## src/rtl/fetch_stage_if.sv

```systemverilog
// ---------------------------------------------------------------------------
// fetch_stage_if
// Instruction-memory read bus between the fetch stage and instruction memory.
//
// Signals:
//   mem_rd     fetch -> mem  read strobe, high for the whole outstanding read
//   mem_addr   fetch -> mem  16-bit read address (the current pc)
//   mem_rdata  mem -> fetch  16-bit read data, valid in the mem_ack cycle
//   mem_ack    mem -> fetch  read completion, only meaningful while mem_rd=1
//
// Modports:
//   master  used by the fetch stage
//   slave   used by the instruction memory (or a testbench model of it)
// ---------------------------------------------------------------------------
interface fetch_stage_if;
  logic        mem_rd;
  logic [15:0] mem_addr;
  logic [15:0] mem_rdata;
  logic        mem_ack;

  modport master (
    output mem_rd,
    output mem_addr,
    input  mem_rdata,
    input  mem_ack
  );

  modport slave (
    input  mem_rd,
    input  mem_addr,
    output mem_rdata,
    output mem_ack
  );
endinterface

```

## src/rtl/fetch_stage.sv

```systemverilog
// ---------------------------------------------------------------------------
// fetch_stage
// Instruction fetch unit: owns the program counter and the instruction
// register. A fetch is requested from IDLE, the read is held open in WAIT
// until memory acknowledges, and DONE flags a freshly loaded instruction for
// one cycle. The control FSM can overwrite the pc at any time (jump / bne).
//
// Ports:
//   clk            sole clock, rising edge
//   rst            synchronous active-high reset
//   fetch_req      request a fetch (looked at only in IDLE)
//   pc_write       unconditional pc load from jump_target
//   pc_write_cond  pc load from jump_target when alu_zero==0
//   alu_zero       ALU zero flag qualifying pc_write_cond
//   jump_target    16-bit pc load value
//   mem            fetch_stage_if.master instruction-memory read bus
//   inst           instruction register
//   opcode         inst[3:0]
//   inst_valid     one-cycle pulse, inst holds a newly fetched instruction
//   busy           high whenever not IDLE
//   pc             program counter
//   fetch_err      sticky fetch-timeout flag
//
// Configuration:
//   FETCH_TIMEOUT_EN  when defined, a read that sees no mem_ack for 16
//                     consecutive WAIT cycles is abandoned and fetch_err is
//                     set. When undefined, WAIT lasts until mem_ack and
//                     fetch_err is tied to 0.
// ---------------------------------------------------------------------------
module fetch_stage (
  input  logic                 clk,
  input  logic                 rst,
  input  logic                 fetch_req,
  input  logic                 pc_write,
  input  logic                 pc_write_cond,
  input  logic                 alu_zero,
  input  logic [15:0]          jump_target,
  fetch_stage_if.master        mem,
  output logic [15:0]          inst,
  output logic [3:0]           opcode,
  output logic                 inst_valid,
  output logic                 busy,
  output logic [15:0]          pc,
  output logic                 fetch_err
);

  localparam logic [1:0] ST_IDLE = 2'd0;
  localparam logic [1:0] ST_WAIT = 2'd1;
  localparam logic [1:0] ST_DONE = 2'd2;

  logic [1:0] state;
  logic [1:0] state_next;
  logic       ack_taken;
  logic       pc_load;
  logic       timeout;

  // mem_ack only counts while the read is actually outstanding
  assign ack_taken = (state == ST_WAIT) && mem.mem_ack;
  assign pc_load   = pc_write || (pc_write_cond && !alu_zero);

`ifdef FETCH_TIMEOUT_EN
  logic [3:0] timeout_cnt;

  // Counter value 15 with no ack means this is the 16th silent WAIT cycle;
  // an ack in the same cycle still completes the fetch normally.
  assign timeout = (state == ST_WAIT) && !mem.mem_ack && (timeout_cnt == 4'hF);

  always_ff @(posedge clk) begin
    if (rst) begin
      timeout_cnt <= 4'h0;
      fetch_err   <= 1'b0;
    end else begin
      if (state == ST_IDLE && fetch_req) begin
        timeout_cnt <= 4'h0;
      end else if (state == ST_WAIT && !mem.mem_ack) begin
        timeout_cnt <= timeout_cnt + 4'h1;
      end
      if (timeout) begin
        fetch_err <= 1'b1;
      end
    end
  end
`else
  assign timeout   = 1'b0;
  assign fetch_err = 1'b0;
`endif

  always_comb begin
    state_next = state;
    case (state)
      ST_IDLE: if (fetch_req) state_next = ST_WAIT;
      ST_WAIT: begin
        if (mem.mem_ack) begin
          state_next = ST_DONE;
        end else if (timeout) begin
          state_next = ST_IDLE;
        end
      end
      ST_DONE: state_next = ST_IDLE;
      default: state_next = ST_IDLE;
    endcase
  end

  // A control load outranks the fetch increment, but the IR still captures
  // the returning instruction in the same edge.
  always_ff @(posedge clk) begin
    if (rst) begin
      state <= ST_IDLE;
      pc    <= 16'h0000;
      inst  <= 16'h0000;
    end else begin
      state <= state_next;
      if (pc_load) begin
        pc <= jump_target;
      end else if (ack_taken) begin
        pc <= pc + 16'd2;
      end
      if (ack_taken) begin
        inst <= mem.mem_rdata;
      end
    end
  end

  assign mem.mem_rd   = (state == ST_WAIT);
  assign mem.mem_addr = pc;
  assign opcode       = inst[3:0];
  assign inst_valid   = (state == ST_DONE);
  assign busy         = (state != ST_IDLE);

endmodule
```

## src/flat_wrapper.sv

```systemverilog
// flat-port wrapper written by rule: the top's interface ports become plain ports
module fetch_stage_flat 
  (clk, rst, fetch_req, pc_write, pc_write_cond, alu_zero, jump_target, inst, opcode, inst_valid, busy, pc, fetch_err, mem_mem_rd, mem_mem_addr, mem_mem_rdata, mem_mem_ack);
  fetch_stage_if mem_i ();
  input  logic clk;
  input  logic rst;
  input  logic fetch_req;
  input  logic pc_write;
  input  logic pc_write_cond;
  input  logic alu_zero;
  input  logic [15:0] jump_target;
  output logic [15:0] inst;
  output logic [3:0] opcode;
  output logic inst_valid;
  output logic busy;
  output logic [15:0] pc;
  output logic fetch_err;
  output wire logic [$bits(mem_i.mem_rd)-1:0] mem_mem_rd;
  output wire logic [$bits(mem_i.mem_addr)-1:0] mem_mem_addr;
  input wire logic [$bits(mem_i.mem_rdata)-1:0] mem_mem_rdata;
  input wire logic [$bits(mem_i.mem_ack)-1:0] mem_mem_ack;
  assign mem_mem_rd = mem_i.mem_rd;
  assign mem_mem_addr = mem_i.mem_addr;
  assign mem_i.mem_rdata = mem_mem_rdata;
  assign mem_i.mem_ack = mem_mem_ack;
  fetch_stage u_core (.clk(clk), .rst(rst), .fetch_req(fetch_req), .pc_write(pc_write), .pc_write_cond(pc_write_cond), .alu_zero(alu_zero), .jump_target(jump_target), .mem(mem_i), .inst(inst), .opcode(opcode), .inst_valid(inst_valid), .busy(busy), .pc(pc), .fetch_err(fetch_err));
endmodule
```

## config.mk

```make
export PLATFORM = asap7
export DESIGN_NAME = fetch_stage_flat
export DESIGN_NICKNAME = d
export VERILOG_FILES = /design/src/rtl/fetch_stage_if.sv /design/src/rtl/fetch_stage.sv /design/src/flat_wrapper.sv
export SDC_FILE = /design/constraint.sdc
export NUM_CORES = 1
export LEC_CHECK = 0
export BUFFER_PORTS_ARGS = -buffer_cell BUFx2_ASAP7_75t_R
export CORE_ASPECT_RATIO = 1.2
export CORE_UTILIZATION = 31
export CORNER = TC
export DETAILED_ROUTE_END_ITERATION = 8
export PLACE_DENSITY = 0.65
export SKIP_CTS_REPAIR_TIMING = 1
export SLEW_MARGIN = 10
export SYNTH_ARGS = -nofsm -noshare
export SYNTH_HDL_FRONTEND = slang
export SYNTH_SLANG_ARGS = --single-unit
```

## constraint.sdc

```tcl
# times in ps, capacitances in fF
create_clock -name clk -period 290 [get_ports clk]
set_input_delay 14.5 -clock clk [delete_from_list [all_inputs] [get_ports clk]]
set_output_delay 14.5 -clock clk [all_outputs]
set_load 1 [all_outputs]
```

==> out/qor.txt, run 1 <==
Synthesis Warnings = 1
clock period minus worst slack = 262 ps
P&R area growth vs syn = 36.1%
Cells after Synth = 227
Root Buffer = BUFx2
Final Instance Area = 35.8 um2
Cell Area, Placed = 33.6 um2
hold slack = 3.72 ps
CP max stage cell = DFFHQNx1
Worst EP required = 333 ps
Synthesized Nets = 266
CTS clk-pin slew, worst paths = 31 ps
clock skew = 3.88 ps
Seq pwr share = 49.7%
Power Dens Cells = 8710 mW/mm2
via count = 2,166
Max stage delay on crit path = 64 ps
Worst-Skew Late Latency = 51 ps
crit-path cells = OR4x2, OR4x1, OR4x1, NAND2x1, AO21x2
M3 routed WL = 270 um
DRT Pass-1 Iters = 4
period utilization = 90.3%
Layout Cells excl Fill = 399
Cell Area, Synth = 26.3 um2
Fillers = 471
MaxCap Viol Count = 0
core region area = 83.6 um2
Lkg Pwr = 32.8 nW
Reg-to-Reg End = u_core.mem.mem_addr[15]
Crit Path Class = register to register
highest net fanout along the worst path = 5
# setup viols final = 0
Logic pwr share = 23.8%
dpl cells = 371
Reg area = 9.91 um2
hold path depth = 3
Routed WL = 607 um
most frequent cells in the layout = BUFx2 (118), INVx1 (38), DFFHQNx1 (34), OR2x2 (17), OA211x2 (16)
Detail Route Antenna Nets = 0
Buf/Inv on CP = 0
Congestion Overflow GR = 0
Hold Path Class = input pin to register
Yosys cell types = 25
nets@finish = 363
delay-heaviest family, CP = simple AND/OR/NAND/NOR gates
IO Pins = 95
cts bufs inserted = 5
CTS tree = built
Initial Util = 31.5%
M2 wire length = 239 um
crit path DAT = 305 ps
syn avg cell area = 0.116 um2
Fmax = 3820 MHz
most common cell after layout, fill and taps aside = BUFx2
# DRC = 0
layout cell share with drive strength beyond 1 = 57.5%
Ant. Diodes = 0
status = finished clean
port bufs = 93
Via density = 5.43
M4 wire length = 51 um
final hold vios = 0
hold path endpoint = u_core.mem.mem_addr[2]
Peak VDD IR = 2.06 mV
internal power = 0.227 mW
Pins Over Slew Limit = 0
vias in the first global route = 2,124
post-synthesis async set-or-reset flop share = 0%
H-tree Lvls = 2
register area share after synthesis = 37.7%
Critical R2R Launch = u_core.mem.mem_addr[8]
#FFs+latches synth = 34
clock net sink count = 34
area of the multi-input gates = 12.1 um2
clock share of power = 26.5%
setup tns final = 0 ps
Post-DP HPWL = 488 um
Max-slew headroom = 68.9%
Synth Flop Type = DFFHQNx1
P_sw = 0.0844 mW
GRT Overall Usage = 5.82%
r2r worst-path depth = 5
RSZ-0062 raised after global routing = no
die area = 126 um2
first-pass GRT wire length = 947 um
die width = 10.4 um
DR iter-0 viols = 48
critical path launch point type = register
switching part of the total power = 27.1%
largest net degree at the start of global routing = 19
Worst Tran Pin Value = 99.6 ps
Hold Crit Start = pc_write
cell mode on critical path = OR4x1
post-DR wirelength/cell = 1.52 um
CP Capture Type = register
Die Y = 12.1 um
r2r setup slk = 28 ps
RePlAce Congestion = 0.510
maximum clock path buffer count = 2
row cnt = 37
-- metal layers --
| layer | GRT usage (%) | vias up | share of wire [%] |
|---|---|---|---|
| M3 | 10.9 | 128 | 44 |
| M6 | 0 | 0 | 0 |
| M5 | 3.07 | 0 | 7.6 |
| M1 | - | 919 | - |
| M2 | 12.0 | 1063 | 39 |
| M7 | 0 | - | 0 |
| M4 | 2.65 | 56 | 8.4 |
-- how the worst max path moves through the flow --
| stage | start | to | slack [ps] | cells after the start |
|---|---|---|---|---|
| 5_1_grt | u_core.state[0] | u_core.inst[5] | 23 | 4 |
| 3_3_place_gp | u_core.mem.mem_addr[8] | u_core.mem.mem_addr[15] | 30 | 5 |
| 2_1_floorplan | u_core.mem.mem_addr[3] | u_core.mem.mem_addr[15] | 22 | 6 |
| 4_1_cts | u_core.mem.mem_addr[8] | u_core.mem.mem_addr[15] | 30 | 5 |
| 3_5_place_dp | u_core.mem.mem_addr[8] | u_core.mem.mem_addr[15] | 28 | 5 |
| 6_report | u_core.mem.mem_addr[8] | u_core.mem.mem_addr[15] | 28 | 5 |
-- cells in the mapped netlist (2+ instances only) --
master    count  area share (%)
AO32x1        7             3.1
AO21x1        7             2.3
OR2x2        17             5.7
DFFHQNx1     34              38
XNOR2x2       3             1.8
OR3x1        11             3.7
OR4x2         2            0.89
AND2x2       11             3.7
OR4x1         4             1.6
OAI21x1       6             2.7
BUFx2        32             8.9
AND3x1       11             3.7
NOR2x1        5             1.7
INVx1        38             6.3
AOI21x1       2            0.89
OA21x2        4             1.6
OA211x2      16             7.1
NAND2x1       6             2.0
AO22x1        5             2.5
-- power by group through the flow --
stage | sequential [mW] | clock (mW) | combinational, mW
6_report | 0.155 | 0.0827 | 0.0742
3_5_place_dp | 0.161 | 0 | 0.0707
2_1_floorplan | 0.161 | 0 | 0.0451
5_1_grt | 0.155 | 0.0890 | 0.0788
3_3_place_gp | 0.161 | 0 | 0.0703
4_1_cts | 0.155 | 0.0854 | 0.0709
-- metrics by stage --
step / power (mW) / setup slack (ps) / utilization, %
floorplan: 0.206 / 21.9 / -
global placement: 0.231 / 29.7 / 40.2
detailed placement: 0.231 / 28.4 / 40.2
CTS: 0.311 / 29.8 / 41.1
global route: 0.323 / 22.8 / 42.8
finish: 0.312 / 28.3 / 42.8
-- final cells by class --
type                       count  share of cell area, %
clock buffer                   8                   2.00
timing repair buffer         123                   25.4
inverter                      39                   4.80
multi-input combinational    120                   33.9
tap                           74                   6.03
sequential                    34                   27.7
tie                            1                  0.122
-- kinds of logic (layout without fill, tap and decap cells) --
logic type             after synthesis  after routing  share of synthesized area [%]
flip-flops                          34             34                           37.7
other                                1              1                          0.166
XOR/XNOR                             3              3                           1.83
buffers and inverters               72            170                           16.0
AND/OR/NAND/NOR                     68             68                           23.2
AO/OA/AOI/OAI                       49             49                           21.2
-- worst reg2reg max path, delay by kind of cell (launching register included) --
kind | cells | stage delay (ps)
AO/OA/AOI/OAI | 1 | 21
AND/OR/NAND/NOR | 4 | 169
flip-flops | 1 | 64
-- sequential cells by signal (all words and copies together), names as in the netlist --
name                 count
u_core.inst             16
u_core.mem.mem_addr     16
u_core.state             2
Power figures use the tool's default switching activity.
==> run 2, diff against run 1 <==
Settings changed: CELL_PAD_IN_SITES_DETAIL_PLACEMENT set to 0, CELL_PAD_IN_SITES_GLOBAL_PLACEMENT set to 2, CORE_UTILIZATION 31 to 28, PLACE_DENSITY 0.65 to 0.9.
==> run 2 against run 1 <==
Against the previous run:
- first-iteration DRC count down 50%
- sequential power barely moved
- hold slack better by 0.76 ps
- total power is 4.2% lower
- core utilization fell by 4.4 points
- sequential cell count did not move
- worst setup slack lost 3.6 ps
- critical path depth stayed put
- cell count increased by 0.50%
- die area up 8.8%
- largest power group unchanged
==> out/qor.txt, run 2 (synthesis gave the netlist of run 1 again) <==
internal power = 0.215 mW
IO Pins = 95
DRT Pass-1 Iters = 2
RSZ-0062 raised after global routing = no
via count = 2,240
H-tree Lvls = 2
most common cell after layout, fill and taps aside = BUFx2
final hold vios = 0
Worst EP required = 331 ps
CP max stage cell = DFFHQNx1
first-pass GRT wire length = 995 um
r2r setup slk = 25 ps
Post-DP HPWL = 504 um
M3 routed WL = 293 um
Crit Path Class = register to register
M2 wire length = 248 um
Power Dens Cells = 8380 mW/mm2
die width = 10.8 um
Hold Path Class = input pin to register
Peak VDD IR = 1.85 mV
hold slack = 4.49 ps
most frequent cells in the layout = BUFx2 (119), INVx1 (38), DFFHQNx1 (34), OR2x2 (17), OA211x2 (16)
Congestion Overflow GR = 0
Critical R2R Launch = u_core.mem.mem_addr[8]
CTS tree = built
Via density = 5.59
P&R area growth vs syn = 35.5%
highest net fanout along the worst path = 5
nets@finish = 362
Worst Tran Pin Value = 113 ps
Lkg Pwr = 32.5 nW
clock net sink count = 34
# DRC = 0
switching part of the total power = 27.9%
Seq pwr share = 51.8%
dpl cells = 375
MaxCap Viol Count = 0
period utilization = 91.5%
Max stage delay on crit path = 64 ps
Root Buffer = BUFx2
Initial Util = 28.4%
Die Y = 12.6 um
setup tns final = 0 ps
Reg-to-Reg End = u_core.mem.mem_addr[15]
r2r worst-path depth = 5
P_sw = 0.0834 mW
Worst-Skew Late Latency = 52 ps
CTS clk-pin slew, worst paths = 32 ps
clock skew = 4.22 ps
CP Capture Type = register
RePlAce Congestion = 0.491
port bufs = 93
Ant. Diodes = 0
row cnt = 39
Fmax = 3770 MHz
DR iter-0 viols = 24
cell mode on critical path = OR4x1
crit path capture = u_core.mem.mem_addr[15]
total chip power = 0.299 mW
vias in the first global route = 2,174
M4 wire length = 57 um
die area = 137 um2
post-DR wirelength/cell = 1.60 um
Detail Route Antenna Nets = 0
Layout Cells excl Fill = 401
crit path DAT = 307 ps
Logic pwr share = 25.0%
largest net degree at the start of global routing = 18
Pins Over Slew Limit = 0
crit path from = u_core.mem.mem_addr[8]
# setup viols final = 0
cts bufs inserted = 5
GRT Overall Usage = 5.69%
crit-path cells = OR4x2, OR4x1, OR4x1, NAND2x1, AO21x2
Routed WL = 643 um
critical path launch point type = register
Max-slew headroom = 64.6%
clock share of power = 23.2%
core region area = 92.7 um2
Fillers = 526
maximum clock path buffer count = 2
clock period minus worst slack = 265 ps
status = finished clean
layout cell share with drive strength beyond 1 = 57.3%
## run 2: how the worst min path moves through the flow
stage | start | endpoint | slack (ps) | cells after the start
after floorplan | jump_target[1] | u_core.mem.mem_addr[1] | 24 | 2
after global placement | rst | u_core.mem.mem_addr[4] | 40 | 2
after detailed placement | rst | u_core.mem.mem_addr[4] | 40 | 2
after CTS | rst | u_core.mem.mem_addr[4] | -23 | 2
after global routing | pc_write | u_core.mem.mem_addr[2] | 1 | 3
final | pc_write | u_core.mem.mem_addr[3] | 4 | 3
## run 2: cell type report
class	instances	area (um2)	area share, %
clock buffer	7	0.510	1.43
inverter	39	1.72	4.83
multi-input combinational	120	12.1	34.1
sequential	34	9.91	27.8
tap	78	2.27	6.38
tie	1	0.0437	0.123
timing repair buffer	122	9.04	25.4
## run 2: power by group through the flow
stage	clock network, mW	logic (mW)	registers [mW]
global placement	0	0.0708	0.161
CTS	0.0719	0.0713	0.155
detailed placement	0	0.0710	0.161
global route	0.0756	0.0791	0.155
finish	0.0692	0.0746	0.155
floorplan	0	0.0451	0.161
## run 2: through the flow
stage / instance area, um2 / utilization [%] / setup slack [ps]
global route: 35.6 / 38.5 / 16.3
CTS: 34.3 / 37.0 / 25.7
global placement: 33.8 / 36.4 / 29.2
floorplan: 26.3 / - / 21.9
detailed placement: 33.8 / 36.4 / 27.3
finish: 35.6 / 38.5 / 24.6
## run 2: metal layers
metal	global-route usage, %	share of wire (%)	up-vias
M4	2.71	8.9	54
M3	11.1	46	135
M2	11.4	39	1135
M7	0	0	-
M6	0	0	0
M5	2.83	6.7	0
M1	-	-	916
## run 2: critical path: cells and delay by family, from the launching register on
kind / cells / cell delay (ps)
AO/OA/AOI/OAI: 1 / 21
AND/OR/NAND/NOR: 4 / 168
flip-flops: 1 / 64
==> run 3, diff against run 2 <==
Settings changed: BUFFER_PORTS_ARGS -buffer_cell BUFx2_ASAP7_75t_R to unset, CORE_UTILIZATION 28 to 31, DONT_BUFFER_PORTS set to 1, PLACE_DENSITY 0.9 to 0.8.
==> run 3 against run 2 <==
Against the previous run:
- sequential share of layout area is 3.3 points higher
- worst setup slack got worse by 6.1 ps
- total power is 2.3% higher
- clock power grew 29%
- hold slack lost 2.8 ps
- global-route usage down 0.077 points
- critical endpoint is now u_core.mem.mem_addr[6]
==> out/qor.txt, run 3 (synthesis gave the netlist of run 1 again) <==
status = finished clean
DR iter-0 viols = 59
via count = 2,008
period utilization = 93.6%
Reg-to-Reg End = u_core.mem.mem_addr[6]
final design utilization = 38.1%
M2 wire length = 236 um
Pins Over Slew Limit = 0
Crit. path cell count = 6
r2r worst-path depth = 6
row cnt = 37
MaxCap Viol Count = 0
Congestion Overflow GR = 0
port bufs = 0
Power Dens Cells = 9590 mW/mm2
Routed WL = 606 um
GR Layer Usage M2 = 11.7%
CTS tree = built
final hold vios = 0
delay-heaviest family, CP = simple AND/OR/NAND/NOR gates
Hold Crit Start = pc_write_cond
DRT Pass-1 Iters = 2
hold path endpoint = u_core.mem.mem_addr[15]
most frequent cells in the layout = BUFx2 (64), INVx1 (38), DFFHQNx1 (34), OR2x2 (17), OA211x2 (16)
# setup viols final = 0
highest net fanout along the worst path = 13
IO Pins = 95
grt M4 use = 3.47%
Initial Util = 31.5%
Via density = 5.84
layer with the highest usage = M2
crit-path cells = INVx1, AND3x2, NOR2x1, AO22x1, BUFx2, AO32x1
M4 wire length = 71 um
CP max stage cell = DFFHQNx1
Peak VDD IR = 2.32 mV
P&R area growth vs syn = 21.1%
Die Y = 12.1 um
RSZ-0062 raised after global routing = no
Worst Tran Pin Value = 186 ps
clock net sink count = 34
Worst EP required = 338 ps
Max stage delay on crit path = 70 ps
Fmax = 3680 MHz
maximum clock path buffer count = 2
Post-DP HPWL = 445 um
Detail Route Antenna Nets = 0
CP Capture Type = register
first-pass GRT wire length = 885 um
die area = 126 um2
layout cell share with drive strength beyond 1 = 49.3%
Fillers = 464
GRT Overall Usage = 5.62%
total chip power = 0.306 mW
Layout Cells excl Fill = 344
most common cell after layout, fill and taps aside = BUFx2
core region area = 83.6 um2
dpl cells = 278
critical path launch point type = register
die width = 10.4 um
Lkg Pwr = 27.8 nW
Root Buffer = BUFx2
Critical R2R Launch = u_core.state[0]
Crit Path Class = register to register
Worst-Skew Late Latency = 53 ps
Hold Path Class = input pin to register
# DRC = 0
clock period minus worst slack = 271 ps
largest net degree at the start of global routing = 32
Ant. Diodes = 0
vias in the first global route = 1,715
CTS clk-pin slew, worst paths = 35 ps
M3 GRT Util = 10.5%
crit path DAT = 319 ps
nets@finish = 308
M3 routed WL = 272 um
clock skew = 5.68 ps
setup tns final = 0 ps
RePlAce Congestion = 0.499
Buf/Inv on CP = 2
cts bufs inserted = 5
hold path depth = 2
post-DR wirelength/cell = 1.76 um
Max-slew headroom = 42.0%
H-tree Lvls = 2
r2r setup slk = 19 ps
run 3: changes by cell type in the layout (fill, tap and decap cells not counted):
cell	change
AND3x2	+1
BUFx4f	+1
BUFx10	+1
AND3x1	-1
BUFx2	-55
run 3: worst max path at each step:
| stage | start | endpoint |
|---|---|---|
| detailed placement | u_core.state[0] | u_core.mem.mem_addr[11] |
| finish | u_core.state[0] | u_core.mem.mem_addr[6] |
| floorplan | u_core.mem.mem_addr[3] | u_core.mem.mem_addr[15] |
| CTS | u_core.state[0] | u_core.mem.mem_addr[6] |
| global route | u_core.state[0] | u_core.mem.mem_addr[13] |
| global placement | u_core.state[0] | u_core.mem.mem_addr[11] |
run 3: stage by stage:
step           hold WS, ps  area [um2]  worst slack (ps)
2_1_floorplan         24.4        26.3              21.9
3_3_place_gp          10.0        26.9              23.9
3_5_place_dp          10.3        26.9              19.4
4_1_cts              -54.4        27.6              14.8
5_1_grt               1.21        31.9              6.92
6_report              1.68        31.9              18.5
run 3: area by class of cell:
class / instances / area, um2 / share of cell area (%)
sequential: 34 / 9.91 / 31.1
inverter: 39 / 1.72 / 5.40
multi-input combinational: 120 / 12.2 / 38.2
tap: 74 / 2.16 / 6.77
clock buffer: 8 / 0.758 / 2.38
tie: 1 / 0.0437 / 0.137
timing repair buffer: 68 / 5.10 / 16.0
run 3: worst reg2reg max path, stage by stage (launching register included):
cell      delay, ps
DFFHQNx1         70
INVx1            23
AND3x2           52
NOR2x1           35
AO22x1           40
BUFx2            19
AO32x1           28
run 3: power by group:
group / switching (mW) / leakage (nW) / internal [mW]
combinational: 0.0293 / 19.3 / 0.0322
clock: 0.0479 / 0.853 / 0.0415
sequential: 0.00577 / 7.63 / 0.149
total: 0.0829 / 27.8 / 0.223
run 3: routing by layer:
metal / part of all wire [%] / vias to the layer above
M1: - / 809
M2: 39 / 1003
M3: 45 / 138
M4: 12 / 58
M5: 4.1 / 0
M6: 0 / 0
M7: 0 / -
